==> config.mk <==
export PLATFORM = asap7
export DESIGN_NAME = tl_error_slave_buffered
export DESIGN_NICKNAME = d
export VERILOG_FILES = /design/src/rtl/tl_error_slave_buffered.sv
export SDC_FILE = /design/constraint.sdc
export NUM_CORES = 1
export LEC_CHECK = 0
export ABC_AREA = 1
export BUFFER_PORTS_ARGS = -buffer_cell BUFx3_ASAP7_75t_R
export CELL_PAD_IN_SITES_DETAIL_PLACEMENT = 1
export CELL_PAD_IN_SITES_GLOBAL_PLACEMENT = 2
export CORE_UTILIZATION = 36
export CORNER = TC
export DETAILED_ROUTE_END_ITERATION = 8
export PLACE_DENSITY_LB_ADDON = 0.12
export SLEW_MARGIN = 30
export SYNTH_ARGS = -nofsm -noshare
export SYNTH_HDL_FRONTEND = slang
export SYNTH_SLANG_ARGS = --single-unit
==> constraint.sdc <==
# times in ps, capacitances in fF
create_clock -name clock -period 610 [get_ports clock]
set_input_delay 91.5 -clock clock [delete_from_list [all_inputs] [get_ports clock]]
set_output_delay 91.5 -clock clock [all_outputs]
set_load 5 [all_outputs]
==> src/rtl/tl_error_slave_buffered.sv <==
`default_nettype none
// ============================================================================
// Module   : tl_error_slave_buffered
// Brief    : TileLink-UL/UH error slave; buffered A/D queues, denied responses.
//            Optional first-error log enabled by defining TL_ERR_LOG_EN.
// Revision : 1.0
// ============================================================================
module tl_error_slave_buffered #(
    parameter int ADDR_W   = 14,
    parameter int SRC_W    = 5,
    parameter int SIZE_W   = 4,
    parameter int DATA_W   = 32,
    parameter int A_DEPTH  = 2,
    parameter int D_DEPTH  = 2,
    parameter int MAX_LGSZ = 6
) (
    input  logic                clock,
    input  logic                reset_n,
    input  logic                a_valid,
    output logic                a_ready,
    input  logic [2:0]          a_opcode,
    input  logic [2:0]          a_param,
    input  logic [SIZE_W-1:0]   a_size,
    input  logic [SRC_W-1:0]    a_source,
    input  logic [ADDR_W-1:0]   a_address,
    input  logic [DATA_W/8-1:0] a_mask,
    input  logic [DATA_W-1:0]   a_data,
    input  logic                a_corrupt,
    output logic                d_valid,
    input  logic                d_ready,
    output logic [2:0]          d_opcode,
    output logic [1:0]          d_param,
    output logic [SIZE_W-1:0]   d_size,
    output logic [SRC_W-1:0]    d_source,
    output logic                d_denied,
    output logic                d_corrupt,
    output logic [DATA_W-1:0]   d_data
`ifdef TL_ERR_LOG_EN
    ,
    output logic                log_valid,
    output logic [ADDR_W-1:0]   log_addr,
    output logic [SRC_W-1:0]    log_source,
    input  logic                log_clear
`endif
);

    localparam int BEAT_BYTES   = DATA_W / 8;
    localparam int LG_BB        = $clog2(BEAT_BYTES);
    localparam int MAX_BEATS_LG = (MAX_LGSZ > LG_BB) ? (MAX_LGSZ - LG_BB) : 0;
    localparam int BCNT_W       = MAX_BEATS_LG + 1;
    localparam int AP_W         = (A_DEPTH > 1) ? $clog2(A_DEPTH) : 1;
    localparam int AC_W         = $clog2(A_DEPTH) + 1;
    localparam int DP_W         = (D_DEPTH > 1) ? $clog2(D_DEPTH) : 1;
    localparam int DC_W         = $clog2(D_DEPTH) + 1;

    localparam logic [AC_W-1:0] A_FULL_CNT = AC_W'(A_DEPTH);
    localparam logic [AP_W-1:0] A_LAST     = AP_W'(A_DEPTH - 1);
    localparam logic [DC_W-1:0] D_FULL_CNT = DC_W'(D_DEPTH);
    localparam logic [DP_W-1:0] D_LAST     = DP_W'(D_DEPTH - 1);

    localparam logic [2:0] OP_PUT_FULL = 3'd0;
    localparam logic [2:0] OP_PUT_PART = 3'd1;
    localparam logic [2:0] OP_ARITH    = 3'd2;
    localparam logic [2:0] OP_LOGIC    = 3'd3;
    localparam logic [2:0] OP_GET      = 3'd4;
    localparam logic [2:0] OP_INTENT   = 3'd5;

    localparam logic [2:0] D_ACK       = 3'd0;
    localparam logic [2:0] D_ACK_DATA  = 3'd1;
    localparam logic [2:0] D_HINT_ACK  = 3'd2;

    localparam logic [1:0] ST_IDLE  = 2'd0;
    localparam logic [1:0] ST_DRAIN = 2'd1;
    localparam logic [1:0] ST_ACK   = 2'd2;
    localparam logic [1:0] ST_RESP  = 2'd3;

    // Beats in a burst: sizes at or below one beat take one, larger sizes are clamped.
    function automatic logic [BCNT_W-1:0] f_beats(input logic [SIZE_W-1:0] sz);
        int lg;
        lg = int'(sz);
        if (lg > MAX_LGSZ) lg = MAX_LGSZ;
        if (lg <= LG_BB) return BCNT_W'(1);
        return BCNT_W'(1) << (lg - LG_BB);
    endfunction

    // ---------------- A queue ----------------
    logic [2:0]        a_op_mem   [A_DEPTH];
    logic [SIZE_W-1:0] a_size_mem [A_DEPTH];
    logic [SRC_W-1:0]  a_src_mem  [A_DEPTH];
    logic [AP_W-1:0]   a_wptr_q, a_rptr_q;
    logic [AC_W-1:0]   a_cnt_q;
    logic              rdy_q;
    logic              a_full, a_empty, a_push, a_pop;
    logic [2:0]        a_head_op;
    logic [SIZE_W-1:0] a_head_size;
    logic [SRC_W-1:0]  a_head_src;

    assign a_full      = (a_cnt_q == A_FULL_CNT);
    assign a_empty     = (a_cnt_q == '0);
    assign a_ready     = rdy_q & ~a_full;
    assign a_push      = a_valid & a_ready;
    assign a_head_op   = a_op_mem[a_rptr_q];
    assign a_head_size = a_size_mem[a_rptr_q];
    assign a_head_src  = a_src_mem[a_rptr_q];

    always_ff @(posedge clock or negedge reset_n) begin
        if (!reset_n) begin
            rdy_q    <= 1'b0;
            a_wptr_q <= '0;
            a_rptr_q <= '0;
            a_cnt_q  <= '0;
        end else begin
            rdy_q <= 1'b1;
            if (a_push) a_wptr_q <= (a_wptr_q == A_LAST) ? '0 : a_wptr_q + 1'b1;
            if (a_pop)  a_rptr_q <= (a_rptr_q == A_LAST) ? '0 : a_rptr_q + 1'b1;
            case ({a_push, a_pop})
                2'b10:   a_cnt_q <= a_cnt_q + 1'b1;
                2'b01:   a_cnt_q <= a_cnt_q - 1'b1;
                default: a_cnt_q <= a_cnt_q;
            endcase
        end
    end

    always_ff @(posedge clock) begin
        if (a_push) begin
            a_op_mem[a_wptr_q]   <= a_opcode;
            a_size_mem[a_wptr_q] <= a_size;
            a_src_mem[a_wptr_q]  <= a_source;
        end
    end

    // ---------------- D queue ----------------
    logic [2:0]        d_op_mem   [D_DEPTH];
    logic [SIZE_W-1:0] d_size_mem [D_DEPTH];
    logic [SRC_W-1:0]  d_src_mem  [D_DEPTH];
    logic              d_cor_mem  [D_DEPTH];
    logic [DP_W-1:0]   d_wptr_q, d_rptr_q;
    logic [DC_W-1:0]   d_cnt_q;
    logic              d_full, d_empty, d_push, d_pop;

    assign d_full  = (d_cnt_q == D_FULL_CNT);
    assign d_empty = (d_cnt_q == '0);
    assign d_pop   = ~d_empty & d_ready;

    always_ff @(posedge clock or negedge reset_n) begin
        if (!reset_n) begin
            d_wptr_q <= '0;
            d_rptr_q <= '0;
            d_cnt_q  <= '0;
        end else begin
            if (d_push) d_wptr_q <= (d_wptr_q == D_LAST) ? '0 : d_wptr_q + 1'b1;
            if (d_pop)  d_rptr_q <= (d_rptr_q == D_LAST) ? '0 : d_rptr_q + 1'b1;
            case ({d_push, d_pop})
                2'b10:   d_cnt_q <= d_cnt_q + 1'b1;
                2'b01:   d_cnt_q <= d_cnt_q - 1'b1;
                default: d_cnt_q <= d_cnt_q;
            endcase
        end
    end

    // ---------------- Response FSM ----------------
    logic [1:0]        state_q, state_d;
    logic [BCNT_W-1:0] beats_q, beats_d;
    logic [2:0]        rsp_op_q, rsp_op_d;
    logic              rsp_cor_q, rsp_cor_d;
    logic [SIZE_W-1:0] rsp_size_q, rsp_size_d;
    logic [SRC_W-1:0]  rsp_src_q, rsp_src_d;

    always_ff @(posedge clock) begin
        if (d_push) begin
            d_op_mem[d_wptr_q]   <= rsp_op_q;
            d_size_mem[d_wptr_q] <= rsp_size_q;
            d_src_mem[d_wptr_q]  <= rsp_src_q;
            d_cor_mem[d_wptr_q]  <= rsp_cor_q;
        end
    end

    always_comb begin
        state_d    = state_q;
        beats_d    = beats_q;
        rsp_op_d   = rsp_op_q;
        rsp_cor_d  = rsp_cor_q;
        rsp_size_d = rsp_size_q;
        rsp_src_d  = rsp_src_q;
        a_pop      = 1'b0;
        d_push     = 1'b0;
        case (state_q)
            ST_IDLE: begin
                if (!a_empty) begin
                    rsp_size_d = a_head_size;
                    rsp_src_d  = a_head_src;
                    // Puts keep their first beat queued; DRAIN consumes every beat.
                    if (a_head_op == OP_PUT_FULL || a_head_op == OP_PUT_PART) begin
                        beats_d   = f_beats(a_head_size);
                        rsp_op_d  = D_ACK;
                        rsp_cor_d = 1'b0;
                        state_d   = ST_DRAIN;
                    end else begin
                        a_pop   = 1'b1;
                        state_d = ST_RESP;
                        case (a_head_op)
                            OP_ARITH, OP_LOGIC, OP_GET: begin
                                beats_d   = f_beats(a_head_size);
                                rsp_op_d  = D_ACK_DATA;
                                rsp_cor_d = 1'b1;
                            end
                            OP_INTENT: begin
                                beats_d   = BCNT_W'(1);
                                rsp_op_d  = D_HINT_ACK;
                                rsp_cor_d = 1'b0;
                            end
                            default: begin
                                beats_d   = BCNT_W'(1);
                                rsp_op_d  = D_ACK;
                                rsp_cor_d = 1'b0;
                            end
                        endcase
                    end
                end
            end
            ST_DRAIN: begin
                if (!a_empty) begin
                    a_pop = 1'b1;
                    if (beats_q == BCNT_W'(1)) state_d = ST_ACK;
                    else                       beats_d = beats_q - 1'b1;
                end
            end
            ST_ACK: begin
                if (!d_full) begin
                    d_push  = 1'b1;
                    state_d = ST_IDLE;
                end
            end
            default: begin
                if (!d_full) begin
                    d_push = 1'b1;
                    if (beats_q == BCNT_W'(1)) state_d = ST_IDLE;
                    else                       beats_d = beats_q - 1'b1;
                end
            end
        endcase
    end

    always_ff @(posedge clock or negedge reset_n) begin
        if (!reset_n) begin
            state_q    <= ST_IDLE;
            beats_q    <= '0;
            rsp_op_q   <= '0;
            rsp_cor_q  <= 1'b0;
            rsp_size_q <= '0;
            rsp_src_q  <= '0;
        end else begin
            state_q    <= state_d;
            beats_q    <= beats_d;
            rsp_op_q   <= rsp_op_d;
            rsp_cor_q  <= rsp_cor_d;
            rsp_size_q <= rsp_size_d;
            rsp_src_q  <= rsp_src_d;
        end
    end

    assign d_valid   = ~d_empty;
    assign d_opcode  = d_op_mem[d_rptr_q];
    assign d_param   = 2'b00;
    assign d_size    = d_size_mem[d_rptr_q];
    assign d_source  = d_src_mem[d_rptr_q];
    assign d_denied  = d_valid;
    assign d_corrupt = d_valid & d_cor_mem[d_rptr_q];
    assign d_data    = '0;

`ifdef TL_ERR_LOG_EN
    // ---------------- First-error log ----------------
    logic [ADDR_W-1:0] a_addr_mem [A_DEPTH];
    logic              log_valid_q;
    logic [ADDR_W-1:0] log_addr_q;
    logic [SRC_W-1:0]  log_src_q;
    logic              log_cap;
    logic              unused_inputs;

    always_ff @(posedge clock) begin
        if (a_push) a_addr_mem[a_wptr_q] <= a_address;
    end

    assign log_cap = (state_q == ST_IDLE) & ~a_empty & ~log_valid_q;

    always_ff @(posedge clock or negedge reset_n) begin
        if (!reset_n) begin
            log_valid_q <= 1'b0;
            log_addr_q  <= '0;
            log_src_q   <= '0;
        end else if (log_cap) begin
            log_valid_q <= 1'b1;
            log_addr_q  <= a_addr_mem[a_rptr_q];
            log_src_q   <= a_head_src;
        end else if (log_clear) begin
            log_valid_q <= 1'b0;
        end
    end

    assign log_valid     = log_valid_q;
    assign log_addr      = log_addr_q;
    assign log_source    = log_src_q;
    assign unused_inputs = ^{a_param, a_mask, a_data, a_corrupt};
`else
    logic unused_inputs;
    assign unused_inputs = ^{a_param, a_mask, a_data, a_corrupt, a_address};
`endif

endmodule
`default_nettype wire

==> results of run 1 <==
-- critical path: cells and delay by family (launching register included) --
kind | cells | cell delay, ps
AOI/OAI and AO/OA | 1 | 31
and+or+nand+nor | 1 | 28
DFF | 1 | 94
buffers and inverters | 2 | 109
-- per-stage QoR --
step | area (um2) | hold WS [ps] | total power [mW]
finish | 60.59 | 33.17 | 0.9012
global route | 60.59 | 29.34 | 0.9431
CTS | 60.59 | 32.22 | 0.9120
detailed placement | 58.71 | 60.18 | 0.8115
global placement | 58.71 | 60.07 | 0.8066
floorplan | 57.46 | 54.76 | 0.7498
-- registers in the layout (all words and copies together), names as in the netlist, 2 cells and up --
| register | cells |
|---|---|
| rsp_src_q | 5 |
| a_size_mem | 8 |
| d_cnt_q | 2 |
| rsp_size_q | 4 |
| a_src_mem | 10 |
| a_cnt_q | 2 |
| a_op_mem | 6 |
| state_q | 2 |
| d_op_mem | 4 |
| d_size_mem | 8 |
| beats_q | 5 |
| rsp_op_q | 2 |
| d_src_mem | 10 |
-- path summary, 6_finish.rpt --
| path | startpoint | to | slack [ps] | cells after the start |
|---|---|---|---|---|
| max | d_rptr_q$_DFFE_PN0P_ | d_corrupt | 190 | 4 |
| min | reset_n | d_cnt_q[1]$_DFFE_PN0P_ | 33 | 1 |
| max reg2reg | a_rptr_q$_DFFE_PN0P_ | a_cnt_q[0]$_DFFE_PN0P_ | 249 | 7 |
| min reg2reg | rsp_op_q[1]$_DFFE_PN0P_ | rsp_op_q[1]$_DFFE_PN0P_ | 58 | 1 |
| max in group asynchronous | reset_n | rsp_src_q[0]$_DFFE_PN0P_ | 549 | 1 |
| min in group clock | a_size[0] | a_size_mem[1][0]$_DFFE_PP_ | 49 | 2 |
-- cells by family (layout without fill, tap and decap cells) --
kind of cell / Yosys count / in the layout
buffers and inverters: 97 / 93
AND/OR/NAND/NOR: 134 / 134
XOR/XNOR: 9 / 9
flip-flops: 73 / 73
AO/OA/AOI/OAI: 109 / 109
other: 2 / 63
-- report_power, final --
part	total, mW	internal, mW	switching (mW)
logic	0.477	0.210	0.267
clock network	0.103	0.0541	0.0485
registers	0.321	0.263	0.0590
total	0.901	0.526	0.375
-- routing by layer --
layer | share of wire (%) | track usage [%] | up-vias
M5 | 5.0 | 2.955 | 0
M1 | - | - | 1351
M7 | 0 | 0 | -
M2 | 47 | 13.50 | 1727
M6 | 0 | 0 | 0
M4 | 3.9 | 1.675 | 49
M3 | 44 | 10.37 | 97
-- layout make-up --
| cell class | count | area [um2] | area share, % |
|---|---|---|---|
| clock buffers | 15 | 1.808 | 2.984 |
| inverters | 47 | 2.158 | 3.561 |
| well taps | 90 | 2.624 | 4.331 |
| clock inverters | 1 | 0.07290 | 0.1203 |
| tie cells | 63 | 2.756 | 4.548 |
| multi-input cells | 252 | 24.90 | 41.10 |
| repair buffers | 30 | 2.624 | 4.331 |
| flip-flops and latches | 73 | 23.65 | 39.03 |
-- cell usage in the layout, fill, tap and decap left out --
cell and count:
OR3x1_ASAP7_75t_R 1, AOI211x1_ASAP7_75t_R 2, INVx1_ASAP7_75t_R 42, OAI21x1_ASAP7_75t_R 7, OR4x1_ASAP7_75t_R 1, TIELOx1_ASAP7_75t_R 35
NOR3x1_ASAP7_75t_R 4, BUFx24_ASAP7_75t_R 1, XOR2x2_ASAP7_75t_R 8, AOI22x1_ASAP7_75t_R 1, OA211x2_ASAP7_75t_R 5, NAND3x1_ASAP7_75t_R 3
AO22x2_ASAP7_75t_R 1, BUFx4_ASAP7_75t_R 9, AND2x2_ASAP7_75t_R 20, AND3x1_ASAP7_75t_R 4, INVx3_ASAP7_75t_R 1, BUFx2_ASAP7_75t_R 3
NAND2x1_ASAP7_75t_R 52, NOR2x1_ASAP7_75t_R 46, INVx2_ASAP7_75t_R 4, TIEHIx1_ASAP7_75t_R 28, AND2x4_ASAP7_75t_R 1, OA21x2_ASAP7_75t_R 22
DFFHQNx1_ASAP7_75t_R 46, AO21x1_ASAP7_75t_R 49, OR2x2_ASAP7_75t_R 1, BUFx4f_ASAP7_75t_R 2, INVx4_ASAP7_75t_R 1, XNOR2x2_ASAP7_75t_R 1
AOI21x1_ASAP7_75t_R 22, BUFx3_ASAP7_75t_R 30, AND4x1_ASAP7_75t_R 1, DFFASRHQNx1_ASAP7_75t_R 27
==> run metrics, run 1 <==
result of the run finished, final reports clean; maximum count of clock buffers along a single path 2; number of hold buffers added after cts 0; xor and xnor fraction of the mapped netlist area 2.634%; total via count in the routed design between 3000 and 4000; Final Core Density 40.69%; Final #Nets 546; total detailed-routing wirelength 918 um; sequential-to-total area share from yosys stat between 40% and 50%; clock latency on the worst-skew pair 63 ps; placed cells 555; portion of the clock cycle consumed by the worst path in the final layout slightly below 70%; achievable clock frequency 2379 MHz; leading post-synthesis cells by cell area DFFHQNx1_ASAP7_75t_R (24%), DFFASRHQNx1_ASAP7_75t_R (19%), NAND2x1_ASAP7_75t_R (8.3%); Iteration-0 DRC Markers 33; longest individual stage delay on the worst path 94 ps; Distinct cells, synth 33; CORE AREA 148.9 um2; proportion of netlist area held by the largest area contributor approximately 24%; number of buffer cells added on primary ports 30; commonest cells in the synthesized netlist NAND2x1_ASAP7_75t_R (52), AO21x1_ASAP7_75t_R (49), DFFHQNx1_ASAP7_75t_R (46), NOR2x1_ASAP7_75t_R (46), BUFx2_ASAP7_75t_R (44); max_cap viols 0; arrival time at the worst endpoint approximately 330 ps; max-slew violations 0; worst path cell trace INVx1 > AOI21x1 > AND2x2 > BUFx3; vias in the first global route 3225; floorplan die width between 10 and 15 um; total setup violations reported at the end of the flow 0; final weighted congestion in routability-driven placement 0.5261; starting utilization of the core area 36.79%; Simple-Gate Fraction of Synth Area 22.49%; routed length on M2 around 430 um; shortest clock period the worst path allows after layout about 420 ps; total negative slack 0 ps; clock tree from TritonCTS built; number of warning messages in the yosys log 1; GRT Util Overall 5.775%; antenna violation net count after detailed routing 0; peak supply drop about 3 mV; half-perimeter wire length after detailed placement 685.2 um; H-tree level count 3; most common cell in the netlist NAND2x1_ASAP7_75t_R; Primary FF master, synth DFFHQNx1_ASAP7_75t_R; wire length of the first global-routing pass 1.512 mm; Via density 5.646; Synth area leader DFFHQNx1_ASAP7_75t_R; sort of element at the start of the critical path flip-flop; worst min-delay path category in -> async; leakage power of the design 41.12 nW; largest family of logic cells by synthesized area simple AND/OR/NAND/NOR gates; sink count of the clock tree 73; number of search-and-repair iterations in the first detailed-routing pass 2; cells resized by post-CTS repair 0; M4 wirelength from detailed routing 36 um; area enclosed by the die boundary 205.5 um2; final hold violation count 0; setup repair after global routing missed its margin false; relative area change from synthesis to final layout 10.59%; cells after synthesis 424; Std-Cell Rows 45; slowest cell on the critical path DFFASRHQNx1_ASAP7_75t_R; Pwr per Cell Area 14870 nW/um2; share of the synthesized area in compound gates (AO/OA/AOI/OAI) 20.33%; Reg clk slew, reported paths ~22 ps; drt wl/cell 1.608 um; TritonCTS buffer count 9; Synth async-reset ratio 36.99%; fraction of final layout cells with drive strength greater than 1 22.87%; register bit count reported by yosys 73; ANT cells 0; detailed-routed wire length on M3 approximately 410 um; fraction of the mapped netlist area in adder cells 0%; number of fillers in the final layout 996; synthesized area around 55 um2; Post-Route Skew roughly 3.6 ps; sort of element at the end of the critical path primary output; count of pins on the block boundary 120; Crit path required time approximately 520 ps; setup fix buffers added after clock tree synthesis 0; remaining design rule violation count 0; measured slew at the worst slew-check pin around 200 ps; Setup Slack @ Placement 248.4 ps; maximum number of pins on one net before global-route repair 28; worst slew margin relative to its limit 36.44%; final std cells w/o fill 571; cell chosen for the clock root BUFx4_ASAP7_75t_R; critical path class reg -> out; remaining global-route overflow 0; chip height 14.34 um; PnR worst setup slack 189.7 ps; Synth Area per Inst between 0.1 and 0.15 um2; critical path fanouts, max 12
(Power assumes the default switching activity.)
==> run 2, diff against run 1 <==
--- a/config.mk
+++ b/config.mk
@@ -9,7 +9,7 @@
 export BUFFER_PORTS_ARGS = -buffer_cell BUFx3_ASAP7_75t_R
 export CELL_PAD_IN_SITES_DETAIL_PLACEMENT = 1
 export CELL_PAD_IN_SITES_GLOBAL_PLACEMENT = 2
-export CORE_UTILIZATION = 36
+export CORE_UTILIZATION = 30
 export CORNER = TC
 export DETAILED_ROUTE_END_ITERATION = 8
 export PLACE_DENSITY_LB_ADDON = 0.12
==> constraint.sdc (replaced) <==
# times in ps, capacitances in fF
create_clock -name clock -period 360 [get_ports clock]
set_input_delay 54 -clock clock [delete_from_list [all_inputs] [get_ports clock]]
set_output_delay 54 -clock clock [all_outputs]
set_load 5 [all_outputs]
==> run metrics, run 2 (same netlist as run 1, synthesis figures left out) <==
result of the run finished, final reports clean; final hold violation count 0 (unchanged); worst slew margin relative to its limit 63.57% (+27 points); wire length of the first global-routing pass 1.587 mm (+5.0%); most common cell after layout, fill and taps aside NAND2x1_ASAP7_75t_R; reg2reg path depth 7 (unchanged); H-tree level count 3 (unchanged); final weighted congestion in routability-driven placement 0.5114 (-2.8%); slowest cell on the critical path DFFASRHQNx1_ASAP7_75t_R; cells resized by post-CTS repair 0 (unchanged); drt wl/cell 1.645 um (+2.3%); Hold EP a_src_mem[0][1]$_DFFE_PP_; number of fillers in the final layout 1064 (+6.8%); count of pins on the block boundary 120 (unchanged); part of the power in combinational logic 54.0% (+1.1 points); remaining design rule violation count 0 (unchanged); arrival time at the worst endpoint 273 ps (-56 ps); part of the power in registers 34.3% (-1.4 points); starting utilization of the core area 30.80% (-6.0 points); total internal power 896.3 uW (+70%); sort of element at the start of the critical path flip-flop; fin area 61.85 um2 (+2.1%); shortest clock period the worst path allows after layout approximately 330 ps; worst path cell trace BUFx3 > INVx1 > BUFx3 > AOI21x1 > AND2x2 > BUFx3; FF-to-FF setup slack 77 ps (-171 ps); highest-count cells in the layout ignoring fill and taps NAND2x1_ASAP7_75t_R (52), AO21x1_ASAP7_75t_R (49), NOR2x1_ASAP7_75t_R (46), DFFHQNx1_ASAP7_75t_R (46), INVx1_ASAP7_75t_R (42); CORE AREA 177.9 um2 (+19%); switching fraction of total power 42.20% (+0.61 points); hold path cells 2; sort of element at the end of the critical path primary output; portion of the clock cycle consumed by the worst path in the final layout 90.74%; maximum number of pins on one net before global-route repair 28 (unchanged); floorplan die width 15.51 um (+8.2%); PnR worst setup slack 33.35 ps (-156.3 ps); critical path fanouts, max 12 (unchanged); Pwr per Cell Area 25070 nW/um2 (+69%); area enclosed by the die boundary 240.7 um2 (+17%); Final #Nets 555 (+1.6%); TritonCTS buffer count 9 (unchanged); maximum count of clock buffers along a single path 2 (unchanged); dominant delay contributor by cell family on the critical path buffers and inverters; Reg-to-Reg Start state_q[0]$_DFFE_PN0P_; clock network fraction of design power 11.6% (+0.2 points); worst min-delay path startpoint a_source[1]; cell repeated most along the worst path BUFx3_ASAP7_75t_R; Post-Route Skew 4.516 ps (+0.8934 ps); final hold slack 7.453 ps (-25.71 ps); total setup violations reported at the end of the flow 0 (unchanged); Std-Cell Rows 49 (+8.9%); measured slew at the worst slew-check pin 116.6 ps (-86.81 ps); clock latency on the worst-skew pair 66 ps (+3 ps); Iteration-0 DRC Markers 62 (+88%); number of search-and-repair iterations in the first detailed-routing pass 3 (+1); worst min-delay path category in -> reg; ANT cells 0 (unchanged); Reg clk slew, reported paths 28 ps (+6 ps); setup repair after global routing missed its margin false; number of buffers and inverters on the critical path 4 (+2); achievable clock frequency 3061 MHz; Setup Slack @ Placement 75.75 ps (-172.6 ps); area taken by flip-flops and latches 23.65 um2 (unchanged); relative area change from synthesis to final layout 12.88%; total negative slack 0 ps (unchanged); area occupied by multi-input gates 24.90 um2 (unchanged); half-perimeter wire length after detailed placement 729.5 um (+6.5%); total detailed-routing wirelength 967 um (+5.3%); clock tree from TritonCTS built; peak supply drop 4.053 mV (+37%); leakage power of the design 42.32 nW (+2.9%); remaining global-route overflow 0 (unchanged); fraction of final layout cells with drive strength greater than 1 24.29% (+1.4 points); max_cap viols 0 (unchanged); antenna violation net count after detailed routing 0 (unchanged); registers with the highest flip-flop counts a_src_mem (10), d_src_mem (10); vias in the first global route 3239 (+0.43%); total via count in the routed design 3236 (+0.37%); number of buffer cells added on primary ports 30 (unchanged); Via density 5.503 (-2.5%); chip height 15.51 um (+8.2%); Area after DPL 59.65 um2 (+1.6%); max-slew violations 0 (unchanged); Crit path required time 306 ps (-212 ps); critical path class reg -> out; cell chosen for the clock root BUFx4_ASAP7_75t_R; NetSw 654.5 uW (+75%); destination of the worst register-to-register timing path beats_q[1]$_DFFE_PN0P_; longest individual stage delay on the worst path 59 ps (-36 ps); sink count of the clock tree 73 (unchanged); GRT Util Overall 5.230% (-0.55 points)
-- run 2: cell types whose count changed in the layout (fill, tap and decap cells not counted), sizes merged --
cell / before / now
INV: 48 / 52
CKINVDC: 0 / 1
BUF: 45 / 49
-- run 2: final cells by class --
| cell class | instances | share of cell area [%] |
|---|---|---|
| Clock buffer | 10 | 2.192 |
| Clock inverter | 6 | 1.249 |
| Inverter | 47 | 3.489 |
| Multi-Input combinational cell | 252 | 40.26 |
| Sequential cell | 73 | 38.24 |
| Tap cell | 98 | 4.620 |
| Tie cell | 63 | 4.455 |
| Timing Repair Buffer | 39 | 5.493 |
-- run 2: worst max-delay path by stage --
| stage | start | end | slack, ps | cells past startpoint |
|---|---|---|---|---|
| 6_report | d_rptr_q$_DFFE_PN0P_ | d_corrupt | 33 | 6 |
| 5_1_grt | d_rptr_q$_DFFE_PN0P_ | d_corrupt | 14 | 6 |
| 4_1_cts | d_rptr_q$_DFFE_PN0P_ | d_corrupt | 26 | 6 |
| 3_5_place_dp | state_q[0]$_DFFE_PN0P_ | beats_q[3]$_DFFE_PN0P_ | 76 | 7 |
| 3_3_place_gp | state_q[0]$_DFFE_PN0P_ | beats_q[1]$_DFFE_PN0P_ | 78 | 7 |
| 2_1_floorplan | a_cnt_q[0]$_DFFE_PN0P_ | a_src_mem[1][0]$_DFFE_PP_ | 88 | 8 |
-- run 2: stage by stage --
step                total power [mW]  std cells  util (%)
global placement               1.387        571     33.53
detailed placement             1.394        571     33.53
global route                   1.625        588     34.77
CTS                            1.571        588     34.77
finish                         1.551        588     34.77
floorplan                      1.270        485         -
-- run 2: what timing repair did --
action                    CTS  global route
hold buffers                1             0
hold endpoints to repair   27             0
setup buffers               0             0
-- run 2: power by group through the flow --
stage,clock [mW],combinational [mW],sequential (mW)
after global routing,0.193,0.889,0.542
final,0.181,0.838,0.532
after floorplan,0,0.735,0.536
after CTS,0.185,0.852,0.534
after detailed placement,0,0.850,0.544
after global placement,0,0.844,0.543
-- run 2: routing by layer --
layer | track usage (%) | part of all wire [%] | vias to the layer above | wire [um]
M1 | - | - | 1369 | -
M7 | 0 | 0 | - | 0
M4 | 1.737 | 4.7 | 47 | 45
M6 | 0 | 0 | 0 | 0
M2 | 12.17 | 47 | 1729 | 450
M5 | 2.648 | 5.2 | 0 | 50
M3 | 9.250 | 44 | 91 | 421
==> run 3, diff against run 2 <==
--- a/config.mk
+++ b/config.mk
@@ -6,13 +6,14 @@
 export NUM_CORES = 1
 export LEC_CHECK = 0
 export ABC_AREA = 1
-export BUFFER_PORTS_ARGS = -buffer_cell BUFx3_ASAP7_75t_R
 export CELL_PAD_IN_SITES_DETAIL_PLACEMENT = 1
 export CELL_PAD_IN_SITES_GLOBAL_PLACEMENT = 2
-export CORE_UTILIZATION = 30
+export CORE_UTILIZATION = 35
 export CORNER = TC
 export DETAILED_ROUTE_END_ITERATION = 8
+export DONT_BUFFER_PORTS = 1
 export PLACE_DENSITY_LB_ADDON = 0.12
+export REMOVE_ABC_BUFFERS = 1
 export SLEW_MARGIN = 30
 export SYNTH_ARGS = -nofsm -noshare
 export SYNTH_HDL_FRONTEND = slang
==> run metrics, run 3 (same netlist as run 1, synthesis figures left out) <==
result of the run finished, final reports clean; drt wl/cell 1.657 um (+0.73%); peak supply drop 4.540 mV (+12%); starting utilization of the core area 35.37% (+4.6 points); Iteration-0 DRC Markers 49 (-21%); CORE AREA 154.9 um2 (-13%); routed length on M2 402 um (-11%); number of search-and-repair iterations in the first detailed-routing pass 4 (+1); number of buffer cells added on primary ports 0 (-100%); antenna violation net count after detailed routing 0 (unchanged); fin area 60.49 um2 (-2.2%); total negative slack 0 ps (unchanged); portion of the clock cycle consumed by the worst path in the final layout 89.66% (-1.1 points); cell chosen for the clock root BUFx4_ASAP7_75t_R; max-slew violations 0 (unchanged); vias in the first global route 3076 (-5.0%); relative area change from synthesis to final layout 10.40%; cells resized by post-CTS repair 0 (unchanged); Crit path required time 306 ps (about the same); half-perimeter wire length after detailed placement 697.8 um (-4.3%); final total power 1.549 mW (-0.14%); sort of element at the start of the critical path flip-flop; switching fraction of total power 41.26% (-0.94 points); Final Core Density 39.05% (+4.3 points); arrival time at the worst endpoint 269 ps (-4 ps); number of hold buffers added after cts 11 (+10); most common cell after layout, fill and taps aside NAND2x1_ASAP7_75t_R; Reg-to-Reg Start a_rptr_q$_DFFE_PN0P_; Pwr per Cell Area 25600 nW/um2 (+2.1%); Worst setup startpoint d_rptr_q$_DFFE_PN0P_; total setup violations reported at the end of the flow 0 (unchanged); Reg clk slew, reported paths 27 ps (about the same); maximum count of clock buffers along a single path 2 (unchanged); area enclosed by the die boundary 210.6 um2 (-13%); setup repair after global routing missed its margin false; final weighted congestion in routability-driven placement 0.5072 (-0.82%); max_cap viols 0 (unchanged); worst min-delay path category in -> reg; sink count of the clock tree 73 (unchanged); remaining global-route overflow 0 (unchanged); detailed-routed wire length on M3 427 um (+1.4%); wire length of the first global-routing pass 1.516 mm (-4.5%); NetSw 639.1 uW (-2.3%); remaining design rule violation count 0 (unchanged); Top Metal Used M5; measured slew at the worst slew-check pin 139.0 ps (+22.45 ps); clock tree from TritonCTS built; Via density 5.627 (+2.2%); worst slew margin relative to its limit 56.56% (-7.0 points); setup fix buffers added after clock tree synthesis 0 (unchanged); TritonCTS buffer count 9 (unchanged); achievable clock frequency 3098 MHz (+1.2%); part of the power in combinational logic 51.1% (-2.9 points); fraction of final layout cells with drive strength greater than 1 21.56% (-2.7 points); clock latency on the worst-skew pair 65 ps (about the same); chip height 14.51 um (-6.5%); critical path class reg -> out; total detailed-routing wirelength 936 um (-3.2%); floorplan die width 14.51 um (-6.5%); part of the power in registers 34.4% (about the same); registers with the highest flip-flop counts a_src_mem (10), d_src_mem (10); GRT Util Overall 5.748% (+0.52 points); worst min-delay path startpoint a_size[2]; shortest clock period the worst path allows after layout 322.8 ps (-3.881 ps); M4 wirelength from detailed routing 65 um (+44%); ANT cells 0 (unchanged); H-tree level count 3 (unchanged); total internal power 909.6 uW (+1.5%); total via count in the routed design 3179 (-1.8%); Std-Cell Rows 46 (-6.1%); final hold slack 3.710 ps (-3.742 ps); maximum number of pins on one net before global-route repair 28 (unchanged); Area after DPL 57.08 um2 (-4.3%); Post-Route Skew 4.845 ps (+0.3298 ps); sort of element at the end of the critical path primary output; critical path fanouts, max 12 (unchanged); Final #Nets 538 (-3.1%); highest-count cells in the layout ignoring fill and taps NAND2x1_ASAP7_75t_R (52), AO21x1_ASAP7_75t_R (49), NOR2x1_ASAP7_75t_R (46), DFFHQNx1_ASAP7_75t_R (46), INVx1_ASAP7_75t_R (42); count of pins on the block boundary 120 (unchanged); final hold violation count 0 (unchanged); clock network fraction of design power 14.6% (+3.0 points); leakage power of the design 41.37 nW (-2.2%)
-- run 3: through the flow --
step | worst slack [ps] | std cells
2_1_floorplan | 39.97 | 435
3_3_place_gp | 79.00 | 537
3_5_place_dp | 79.51 | 537
4_1_cts | 28.37 | 564
5_1_grt | 20.33 | 565
6_report | 37.23 | 565
-- run 3: area by class of cell --
| class | instances | area (um2) |
|---|---|---|
| clock buffer | 14 | 2.318 |
| clock inverter | 2 | 0.2187 |
| fill | 966 | 94.43 |
| inverter | 47 | 2.158 |
| multi-input combinational | 252 | 24.90 |
| sequential | 73 | 23.65 |
| tap | 92 | 2.683 |
| tie | 63 | 2.756 |
| timing repair buffer | 22 | 1.808 |
-- run 3: worst paths after layout --
path                       cells after the start  slack [ps]                          to
setup reg to reg                               7          74      a_cnt_q[0]$_DFFE_PN0P_
setup / recovery                               3          37                   d_corrupt
hold / removal                                 3           4  a_size_mem[0][2]$_DFFE_PP_
hold reg to reg                                1          61     rsp_op_q[1]$_DFFE_PN0P_
min in group asynchronous                      1           8      beats_q[4]$_DFFE_PN0P_
max in group asynchronous                      1         326             rdy_q$_DFF_PN0_
-- run 3: power groups by stage --
stage / combinational (mW) / sequential, mW / clock (mW)
final: 0.791 / 0.533 / 0.225
after global routing: 0.838 / 0.542 / 0.238
after CTS: 0.802 / 0.534 / 0.229
after detailed placement: 0.796 / 0.545 / 0
after global placement: 0.790 / 0.543 / 0
after floorplan: 0.694 / 0.544 / 0
-- run 3: metal layers --
layer  track usage, %  up-vias
M5              2.596        0
M2              12.96     1691
M3              10.47      111
M7                  0        -
M4              2.301       42
M6                  0        0
M1                  -     1335
-- run 3: critical path, cell delays in order, from the launching register on --
cell and delay [ps]:
DFFASRHQNx1_ASAP7_75t_R 64, INVx1_ASAP7_75t_R 69, AOI21x1_ASAP7_75t_R 32, AND2x2_ASAP7_75t_R 37
